$ cat src/rtl/lcd_pkg.sv
// rtl/lcd_pkg.sv - shared constants and state encoding for the LCD update arbiter
// Contents: LCD_ROW_W (bits per 16-char row), LCD_BLANK_ROW (all ASCII spaces),
//           lcd_state_t (arbiter sequencing states).
package lcd_pkg;

    localparam int LCD_ROW_W = 128;
    localparam logic [LCD_ROW_W-1:0] LCD_BLANK_ROW = {16{8'h20}};

    typedef enum logic [2:0] {
        IDLE    = 3'd0,
        CHECK   = 3'd1,
        START   = 3'd2,
        WAIT    = 3'd3,
        HOLDOFF = 3'd4
    } lcd_state_t;

endpackage

$ cat src/rtl/lcd_update_arbiter_if.sv
// rtl/lcd_update_arbiter_if.sv - requester and LCD-driver signal bundle for the arbiter
// Signals: req/row1_in/row2_in/force_req  requester requests, packed rows, dedup bypass
//          grant/done/err                  per-requester grant and completion pulses
//          lcd_ena/row1/row2/lcd_busy      LCD driver handshake and latched rows
// Modports: slave = arbiter side, master = requesters + driver side.
interface lcd_update_arbiter_if #(
    parameter int NUM_REQ = 4
);
    import lcd_pkg::*;

    logic [NUM_REQ-1:0]           req;
    logic [LCD_ROW_W*NUM_REQ-1:0] row1_in;
    logic [LCD_ROW_W*NUM_REQ-1:0] row2_in;
    logic [NUM_REQ-1:0]           force_req;
    logic [NUM_REQ-1:0]           grant;
    logic [NUM_REQ-1:0]           done;
    logic [NUM_REQ-1:0]           err;
    logic                         lcd_ena;
    logic [LCD_ROW_W-1:0]         row1;
    logic [LCD_ROW_W-1:0]         row2;
    logic                         lcd_busy;

    modport slave (
        input  req, row1_in, row2_in, force_req, lcd_busy,
        output grant, done, err, lcd_ena, row1, row2
    );

    modport master (
        output req, row1_in, row2_in, force_req, lcd_busy,
        input  grant, done, err, lcd_ena, row1, row2
    );

endinterface

$ cat src/rtl/rr_arbiter.sv
// rtl/rr_arbiter.sv - round-robin picker: first set request at or after a registered pointer
// Ports: clk, rst       clock, synchronous active-high reset (pointer -> 0)
//        req            request vector
//        advance        move the pointer to adv_idx+1 (mod N)
//        adv_idx        index of the requester just served
//        gnt/gnt_idx    one-hot winner and its index (combinational)
//        gnt_valid      any request pending
module rr_arbiter #(
    parameter  int N  = 4,
    localparam int IW = (N > 1) ? $clog2(N) : 1
) (
    input  logic          clk,
    input  logic          rst,
    input  logic [N-1:0]  req,
    input  logic          advance,
    input  logic [IW-1:0] adv_idx,
    output logic [N-1:0]  gnt,
    output logic [IW-1:0] gnt_idx,
    output logic          gnt_valid
);

    logic [IW-1:0] ptr;
    logic [IW-1:0] cand;
    int            scan;

    always_ff @(posedge clk) begin
        if (rst) begin
            ptr <= '0;
        end else if (advance) begin
            ptr <= (int'(adv_idx) == N - 1) ? '0 : adv_idx + IW'(1);
        end
    end

    // Scan N slots starting at ptr, wrapping; the first pending one wins.
    always_comb begin
        gnt       = '0;
        gnt_idx   = '0;
        gnt_valid = 1'b0;
        scan      = 0;
        cand      = '0;
        for (int k = 0; k < N; k++) begin
            scan = int'(ptr) + k;
            if (scan >= N) begin
                scan = scan - N;
            end
            cand = IW'(scan);
            if (!gnt_valid && req[cand]) begin
                gnt_valid  = 1'b1;
                gnt_idx    = cand;
                gnt[cand]  = 1'b1;
            end
        end
    end

endmodule

$ cat src/rtl/lcd_update_arbiter.sv
// rtl/lcd_update_arbiter.sv - shares one character-LCD driver among NUM_REQ frame producers
// Ports: clk  system clock
//        rst  synchronous active-high reset
//        bus  lcd_update_arbiter_if.slave: requests/rows/force in, grant/done/err out,
//             lcd_ena/row1/row2 to the driver, lcd_busy (asynchronous) from the driver
module lcd_update_arbiter
    import lcd_pkg::*;
#(
    parameter int NUM_REQ     = 4,
    parameter int HOLDOFF_CYC = 50000,
    parameter int TIMEOUT_CYC = 2000000,
    parameter int DEDUP_EN    = 1
) (
    input logic                 clk,
    input logic                 rst,
    lcd_update_arbiter_if.slave bus
);

    localparam int IW = (NUM_REQ > 1) ? $clog2(NUM_REQ) : 1;
    localparam int HW = $clog2(HOLDOFF_CYC) + 1;
    localparam int TW = $clog2(TIMEOUT_CYC) + 1;

    lcd_state_t           state;
    logic                 busy_m, busy_s;
    logic [NUM_REQ-1:0]   grant_r, done_r, err_r;
    logic                 ena_r;
    logic [LCD_ROW_W-1:0] row1_r, row2_r, last1, last2;
    logic                 last_valid;
    logic                 force_l;
    logic [IW-1:0]        win_idx;
    logic                 armed;
    logic [HW-1:0]        hcnt;
    logic [TW-1:0]        tcnt;

    logic [NUM_REQ-1:0]   arb_gnt;
    logic [IW-1:0]        arb_idx;
    logic                 arb_valid;
    logic [LCD_ROW_W-1:0] sel_row1, sel_row2;
    logic                 sel_force;
    logic                 skip, hit, tout, finish;

    // lcd_busy comes from the driver's 1 MHz domain.
    always_ff @(posedge clk) begin
        if (rst) begin
            busy_m <= 1'b0;
            busy_s <= 1'b0;
        end else begin
            busy_m <= bus.lcd_busy;
            busy_s <= busy_m;
        end
    end

    rr_arbiter #(.N(NUM_REQ)) u_rr (
        .clk      (clk),
        .rst      (rst),
        .req      (bus.req),
        .advance  (finish),
        .adv_idx  (win_idx),
        .gnt      (arb_gnt),
        .gnt_idx  (arb_idx),
        .gnt_valid(arb_valid)
    );

    always_comb begin
        sel_row1  = LCD_BLANK_ROW;
        sel_row2  = LCD_BLANK_ROW;
        sel_force = 1'b0;
        for (int i = 0; i < NUM_REQ; i++) begin
            if (arb_idx == IW'(i)) begin
                sel_row1  = bus.row1_in[i*LCD_ROW_W +: LCD_ROW_W];
                sel_row2  = bus.row2_in[i*LCD_ROW_W +: LCD_ROW_W];
                sel_force = bus.force_req[i];
            end
        end
    end

    // hit: the edge the current handshake phase is waiting for. In START before
    // arming we are still waiting for a busy driver to go idle, which only arms.
    always_comb begin
        skip   = (DEDUP_EN != 0) && last_valid && !force_l &&
                 (row1_r == last1) && (row2_r == last2);
        hit    = (state == START) ? (armed && busy_s) : !busy_s;
        tout   = ((state == START) || (state == WAIT)) && !hit &&
                 (tcnt == TW'(TIMEOUT_CYC - 1));
        finish = ((state == CHECK) && skip) || ((state == WAIT) && hit) || tout;
    end

    always_ff @(posedge clk) begin
        if (rst) begin
            state      <= IDLE;
            grant_r    <= '0;
            done_r     <= '0;
            err_r      <= '0;
            ena_r      <= 1'b0;
            row1_r     <= LCD_BLANK_ROW;
            row2_r     <= LCD_BLANK_ROW;
            last1      <= LCD_BLANK_ROW;
            last2      <= LCD_BLANK_ROW;
            last_valid <= 1'b0;
            force_l    <= 1'b0;
            win_idx    <= '0;
            armed      <= 1'b0;
            hcnt       <= '0;
            tcnt       <= '0;
        end else begin
            done_r <= '0;
            err_r  <= '0;
            if (tout) begin
                err_r      <= grant_r;
                ena_r      <= 1'b0;
                grant_r    <= '0;
                last_valid <= 1'b0;
                hcnt       <= '0;
                state      <= HOLDOFF;
            end else begin
                case (state)
                    IDLE: begin
                        if (arb_valid) begin
                            win_idx <= arb_idx;
                            grant_r <= arb_gnt;
                            row1_r  <= sel_row1;
                            row2_r  <= sel_row2;
                            force_l <= sel_force;
                            state   <= CHECK;
                        end
                    end
                    CHECK: begin
                        tcnt <= '0;
                        if (skip) begin
                            done_r  <= grant_r;
                            grant_r <= '0;
                            state   <= IDLE;
                        end else begin
                            // A driver still busy from a previous write must go idle first.
                            ena_r <= !busy_s;
                            armed <= !busy_s;
                            state <= START;
                        end
                    end
                    START: begin
                        if (hit) begin
                            ena_r <= 1'b0;
                            tcnt  <= '0;
                            state <= WAIT;
                        end else begin
                            tcnt <= tcnt + TW'(1);
                            if (!armed && !busy_s) begin
                                armed <= 1'b1;
                                ena_r <= 1'b1;
                            end
                        end
                    end
                    WAIT: begin
                        if (hit) begin
                            last1      <= row1_r;
                            last2      <= row2_r;
                            last_valid <= 1'b1;
                            done_r     <= grant_r;
                            grant_r    <= '0;
                            hcnt       <= '0;
                            state      <= HOLDOFF;
                        end else begin
                            tcnt <= tcnt + TW'(1);
                        end
                    end
                    HOLDOFF: begin
                        if (hcnt == HW'(HOLDOFF_CYC - 1)) begin
                            state <= IDLE;
                        end else begin
                            hcnt <= hcnt + HW'(1);
                        end
                    end
                    default: state <= IDLE;
                endcase
            end
        end
    end

    assign bus.grant   = grant_r;
    assign bus.done    = done_r;
    assign bus.err     = err_r;
    assign bus.lcd_ena = ena_r;
    assign bus.row1    = row1_r;
    assign bus.row2    = row2_r;

endmodule
$ cat src/flat_wrapper.sv
// flat-port wrapper written by rule: the top's interface ports become plain ports
module lcd_update_arbiter_flat import lcd_pkg::*;
#(
    parameter int NUM_REQ     = 4,
    parameter int HOLDOFF_CYC = 50000,
    parameter int TIMEOUT_CYC = 2000000,
    parameter int DEDUP_EN    = 1
)
  (clk, rst, bus_req, bus_row1_in, bus_row2_in, bus_force_req, bus_lcd_busy, bus_grant, bus_done, bus_err, bus_lcd_ena, bus_row1, bus_row2);
  lcd_update_arbiter_if #(.NUM_REQ(NUM_REQ)) bus_i ();
  input logic clk;
  input logic rst;
  input wire logic [$bits(bus_i.req)-1:0] bus_req;
  input wire logic [$bits(bus_i.row1_in)-1:0] bus_row1_in;
  input wire logic [$bits(bus_i.row2_in)-1:0] bus_row2_in;
  input wire logic [$bits(bus_i.force_req)-1:0] bus_force_req;
  input wire logic [$bits(bus_i.lcd_busy)-1:0] bus_lcd_busy;
  output wire logic [$bits(bus_i.grant)-1:0] bus_grant;
  output wire logic [$bits(bus_i.done)-1:0] bus_done;
  output wire logic [$bits(bus_i.err)-1:0] bus_err;
  output wire logic [$bits(bus_i.lcd_ena)-1:0] bus_lcd_ena;
  output wire logic [$bits(bus_i.row1)-1:0] bus_row1;
  output wire logic [$bits(bus_i.row2)-1:0] bus_row2;
  assign bus_i.req = bus_req;
  assign bus_i.row1_in = bus_row1_in;
  assign bus_i.row2_in = bus_row2_in;
  assign bus_i.force_req = bus_force_req;
  assign bus_i.lcd_busy = bus_lcd_busy;
  assign bus_grant = bus_i.grant;
  assign bus_done = bus_i.done;
  assign bus_err = bus_i.err;
  assign bus_lcd_ena = bus_i.lcd_ena;
  assign bus_row1 = bus_i.row1;
  assign bus_row2 = bus_i.row2;
  lcd_update_arbiter #(.NUM_REQ(NUM_REQ), .HOLDOFF_CYC(HOLDOFF_CYC), .TIMEOUT_CYC(TIMEOUT_CYC), .DEDUP_EN(DEDUP_EN)) u_core (.clk(clk), .rst(rst), .bus(bus_i));
endmodule
$ cat config.mk
export PLATFORM = asap7
export DESIGN_NAME = lcd_update_arbiter_flat
export DESIGN_NICKNAME = d
export VERILOG_FILES = /design/src/rtl/lcd_pkg.sv /design/src/rtl/lcd_update_arbiter_if.sv /design/src/rtl/rr_arbiter.sv /design/src/rtl/lcd_update_arbiter.sv /design/src/flat_wrapper.sv
export SDC_FILE = /design/constraint.sdc
export NUM_CORES = 2
export LEC_CHECK = 0
export BUFFER_PORTS_ARGS = -buffer_cell BUFx2_ASAP7_75t_R
export CORE_AREA = 1 1 43 43.2
export CORNER = WC
export CTS_CLUSTER_SIZE = 20
export DETAILED_ROUTE_END_ITERATION = 10
export DIE_AREA = 0 0 44 44.2
export PLACE_DENSITY = 0.61
export SLEW_MARGIN = 20
export SYNTH_ARGS = -nofsm -noshare
export SYNTH_HDL_FRONTEND = slang
export SYNTH_SLANG_ARGS = --single-unit
$ cat constraint.sdc
# times in ps, capacitances in fF
create_clock -name clk -period 720 [get_ports clk]
set_input_delay 36 -clock clk [delete_from_list [all_inputs] [get_ports clk]]
set_output_delay 36 -clock clk [all_outputs]
set_load 1 [all_outputs]
Yosys cells after proc, flatten, opt, wreduce, memory -nomap -nowiden
Index checks and enable logic that the tools add are counted. W data, S select, Z words.

Flip-flop bits (word level): 576. Input port bits: 1035. Output and inout port bits: 269. Word-level logic and storage cells: 188.

Add/subtract/negate cells: 10. Magnitude comparators: 12. Equality and inequality tests: 27. Mux-type cells: 72. Bitwise operators: 4. Reduce and logical (&&, ||, !) cells: 44.

Operator list (number): $mux W128 (8); $eq A128 B128 Y1 (2); $pmux W22 S3 (1); $mux W22 (2); $mux W4 (9); $mux W17 (2); $pmux W17 S2 (1); $add A22 B1 Y22 const B (1); $eq A22 B21 Y1 const B (1); $mux W1 (21); $mux W2 (10); $add A17 B1 Y17 const B (1); $eq A17 B16 Y1 const B (1); $logic_and A1 B1 Y1 (16); $mux W3 (5); $pmux W3 S5 (1); $reduce_and A3 Y1 (5); $lt A2 B3 Y1 const B (4); $ne A3 B1 Y1 const B (4); $or A4 B4 Y4 (3); $pmux W4 S3 (1); $reduce_and A4 Y1 (3); $ne A2 B1 Y1 const B (5); $ne A2 B2 Y1 const B (5); 27 further kinds (57).

Depth between registers and ports, before layout
Word-level depth: 19. Mapped depth: 12.

Cells and area by module
A second synthesis with hierarchy kept.

Cell total of the unflattened synthesis: 4803. Area total of the unflattened synthesis: 551.343 sq um.

By module, submodules not included: lcd_update_arbiter (instances 1, cells an instance 4758, area each 546.138 sq um); rr_arbiter (instances 1, cells an instance 45, area each 5.205 sq um).

Least setup slack after synthesis
OpenSTA, ideal clock, no wires.

Path type: register to register. From: register u_core.tcnt[0]. To: register u_core.tcnt[16]. Arrival: 570.2 ps. Slack: 122.2 ps. Cell stages (with the launch flop): 11. Cells stage by stage: DFFHQNx1 OR5x1 OR3x1 OR5x1 BUFx3 NAND3x2 BUFx4f OA21x2 BUFx2 OA211x2 BUFx2.

Word-level cells in the longest chain between the ends: 4. Elaborated cells on any way between the ends: 8. Classes of those cells: 1 x add/sub; 1 x eq/ne; 3 x mux; 1 x bitwise; 2 x reduce/logical.

RTL lines: start, declared (RTL line lcd_update_arbiter.sv:33) `logic [TW-1:0] tcnt;`; start signal, assigned (RTL line lcd_update_arbiter.sv:146) `tcnt <= tcnt + TW'(1);`; start signal, assigned (RTL line lcd_update_arbiter.sv:163) `tcnt <= tcnt + TW'(1);`; parallel branches: the longest is 4 deep, another holds $add A22 B1 Y22.

Several ways; the timed one is not identified. The select of a mux whose other input is x is not followed. A chain may end at the register's enable or synchronous reset.

Worst setup path after layout
From: register u_core.u_rr.ptr[1]. To: register u_core.row2_r[58], in the netlist u_core.bus.row2[58].

Word-level cells in the longest chain between the ends: 19. Elaborated cells on any way between the ends: 46. Classes of those cells: 7 x add/sub; 4 x order compare; 3 x eq/ne; 24 x mux; 8 x reduce/logical.

RTL lines: start, declared (RTL line rr_arbiter.sv:22) `logic [IW-1:0] ptr;`; start signal, assigned (RTL line rr_arbiter.sv:30) `ptr <= (int'(adv_idx) == N - 1) ? '0 : adv_idx + IW'(1);`; parallel branches: the longest is 19 deep, another holds $add A2 B1 Y3; end signal, assigned (RTL line lcd_update_arbiter.sv:122) `row2_r <= sel_row2;`; end, declared (RTL line lcd_update_arbiter.sv:27) `logic [LCD_ROW_W-1:0] row1_r, row2_r, last1, last2;`.

Several ways; the timed one is not identified. The select of a mux whose other input is x is not followed.

==> results by group <==
Status
  • Status: completed

Place
  • IO buf count: about 1,300
  • Post-DP HPWL: 18,700 um
  • Dpl cells: about 5,200
  • Gp weighted congestion: 0.654

Routing
  • First drt pass iteration count: 4
  • DRT antenna net count: 0
  • Vias: about 48,000
  • DR vias/cell: 8.14
  • Avg WL per Cell: 3.97 um
  • WL final: 23,500 um
  • First-iteration detailed-routing DRC count: 1,326
  • DRC: 0

STA
  • RSZ-0062 raised after global routing: no
  • Setup_tns: 0 ps
  • Minimum clock period: 714 ps
  • Setup Skew: approximately 16 ps
  • Crit share post-route: 99.2%
  • Final Hold Vio Count: 0
  • Final setup vio count: 0
  • Max Slew Vio Count: 0
  • FMAX: 1.40 GHz
  • Slew margin rel.: 22.6%
  • Worst Tran Pin Value: 248 ps

Synthesis
  • Seq cells post-synth: 576
  • Sequential fraction of the synthesis area: 32.6%
  • Top_reg_cell synth: DFFHQNx1
  • Share of async-settable or async-resettable flops after synthesis: 0%
  • Synth area leader: DFFHQNx1
  • Post-synth net total: ~5,300
  • Avg Inst Size Synth: 0.122 um^2
  • Netlist cell types: 36
  • Post-synthesis cell area: 515 um^2
  • Yosys top cell area share: 32.6%
  • Ys Warns: 1
  • Cells after Synth: 4,222
  • Area contributors post-synth: DFFHQNx1 (33%), BUFx2 (11%), OA211x2 (11%)

Setup path
  • CP Capture Point: u_core.bus.row2[58]$_SDFFE_PP0P_
  • Crit path kind: register to register
  • Crit-path max FO: 53
  • Setup crit end kind: register
  • Crit path from: u_core.u_rr.ptr[1]$_SDFFE_PP0P_
  • Startpoint types: register
  • R2r startpoint: u_core.u_rr.ptr[1]$_SDFFE_PP0P_
  • Worst Path Required: 848 ps
  • Worst R2R Path Depth: 10
  • FF-to-FF End: u_core.bus.row2[58]$_SDFFE_PP0P_
  • Crit path arrival time: 842 ps
  • Flop-to-flop setup slack: 6 ps

CTS
  • Clock tree sinks: 576
  • CTS H-Tree Depth: 2
  • Clock-pin slew on the worst setup and hold paths: 22 ps
  • Worst-case clock buffer depth: 3
  • Post-CTS setup buffer count: 0
  • CTS tree: done
  • Root Buffer: BUFx8
  • Post-CTS sizing: 0
  • Post-CTS Hold Fix Bufs: roughly 640
  • TritonCTS buffer count: 38
  • Worst skew pair latency: 142 ps

Final layout
  • Nets: 6,557
  • Fin cells: 5,937
  • Ant. Diodes: 0
  • Fraction of layout cells with a size suffix above 1: 61.5%
  • Filler cells: 8,583
  • P&R area growth vs syn: 23.9%

Floorplan
  • Die area: 1940 um^2
  • Die Span Y: 44.2 um
  • Starting Density: 29.2%
  • Ports: 1,304
  • Core Rows: around 160
  • Placeable core area: 1770 um^2
  • Die X-Extent: around 44 um

Power
  • Overall power: 3.70 mW
  • Peak supply drop: 1980 uV
  • LEAKAGE: 8010 nW
  • Total power per unit cell area: 5800 nW/um^2

GRT
  • Largest net degree at the start of global routing: between 80 and 90
  • Global-route wire length before repair: 31,300 um
  • Tot GR Track Use: between 10% and 20%
  • Vias in the first global route: about 43,000
  • GRT overflow: 0

Hold path
  • Hold path depth: 3
  • Hold crit path type: input pin to register

Flow run
  • Max Cap Viol: 0
==> Yosys cell counts (15+ instances only) <==
| master | count |
|---|---|
| AND2x2 | 352 |
| AND3x1 | 31 |
| AND4x1 | 28 |
| AO21x1 | 564 |
| AO222x2 | 225 |
| AO22x1 | 45 |
| BUFx2 | 802 |
| DFFHQNx1 | 576 |
| INVx1 | 337 |
| NAND2x1 | 325 |
| NOR2x1 | 22 |
| OA211x2 | 474 |
| OA21x2 | 31 |
| OAI22x1 | 32 |
| OR2x2 | 15 |
| OR3x1 | 69 |
| OR4x1 | 44 |
| OR5x1 | 16 |
| XNOR2x2 | 74 |
| XOR2x2 | 91 |
==> layout by cell type (no fill, tap or decap), drive strengths merged, types with 74 or more instances in the layout <==
master  count
INV       346
AO222     225
DFFHQN    576
AND2      352
XOR2       91
BUF      2122
NAND2     326
XNOR2      74
AO21      564
OA211     474
==> flip-flops by register name, indices dropped and copies added, names as in the netlist <==
name and flops:
u_core.armed 1, u_core.bus.done 4, u_core.bus.err 4, u_core.bus.grant 4, u_core.bus.lcd_ena 1, u_core.bus.row1 128, u_core.bus.row2 128, u_core.busy_m 1
u_core.busy_s 1, u_core.force_l 1, u_core.hcnt 17, u_core.last1 128, u_core.last2 128, u_core.last_valid 1, u_core.state 3, u_core.tcnt 22
u_core.u_rr.ptr 2, u_core.win_idx 2
==> stage by stage <==
step	setup slack (ps)	util (%)	hold slack [ps]	instance area (um^2)
2_1_floorplan	122	-	45.6	515
3_3_place_gp	28.6	32.4	73.8	573
3_5_place_dp	28.2	32.4	72.8	573
4_1_cts	16.4	35.9	0.146	635
5_1_grt	1.40	36.1	0.00874	639
6_report	5.94	36.1	4.36	639
==> cell type report <==
class,count,area (um^2),share of cell area [%]
clock buffer,56,14.3,2.25
clock inverter,8,0.816,0.128
inverter,338,14.9,2.33
multi-input combinational,2502,274,42.9
sequential,576,168,26.3
tap,391,11.4,1.79
timing repair buffer,2066,155,24.3
==> power breakdown <==
part / switching [mW] / internal, mW
registers: 0.134 / 1.05
logic: 0.900 / 0.992
clock network: 0.286 / 0.330
total: 1.32 / 2.37
==> how the worst min path moves through the flow <==
stage	start	to	slack, ps
6_report	bus_row1_in[387]	u_core.bus.row1[3]$_SDFFE_PP0P_	4
4_1_cts	bus_row1_in[78]	u_core.bus.row1[78]$_SDFFE_PP0P_	0.1
3_5_place_dp	bus_lcd_busy	u_core.busy_m$_SDFF_PP0_	73
5_1_grt	bus_row1_in[152]	u_core.bus.row1[24]$_SDFFE_PP0P_	0.009
2_1_floorplan	bus_lcd_busy	u_core.busy_m$_SDFF_PP0_	46
3_3_place_gp	bus_lcd_busy	u_core.busy_m$_SDFF_PP0_	74
==> worst max-delay path, stage by stage, from the launching register on <==
cell and delay, ps:
DFFHQNx1 107, OA21x2 48, OA21x2 38, NOR2x1 23, AOI21x1 35, BUFx6f 54, BUFx5 95, AO222x2 101
BUFx2 33, OA211x2 47, BUFx2 32
==> kinds of logic after synthesis <==
| group | count (synthesis) | synth area share [%] |
|---|---|---|
| compound gates | 1418 | 31.9 |
| buf+inv | 1144 | 14.3 |
| simple gates | 919 | 16.1 |
| flops | 576 | 32.6 |
| xor+xnor | 165 | 5.13 |
==> per-layer routing <==
metal	global-route usage, %	up-vias	wire [um]
M1	-	17149	-
M2	30.2	26113	8480
M3	25.7	4112	10300
M4	6.51	922	3120
M5	5.27	16	1580
M6	0.254	14	48
M7	0	-	0
No activity file was read; power rests on OpenSTA's default activity.
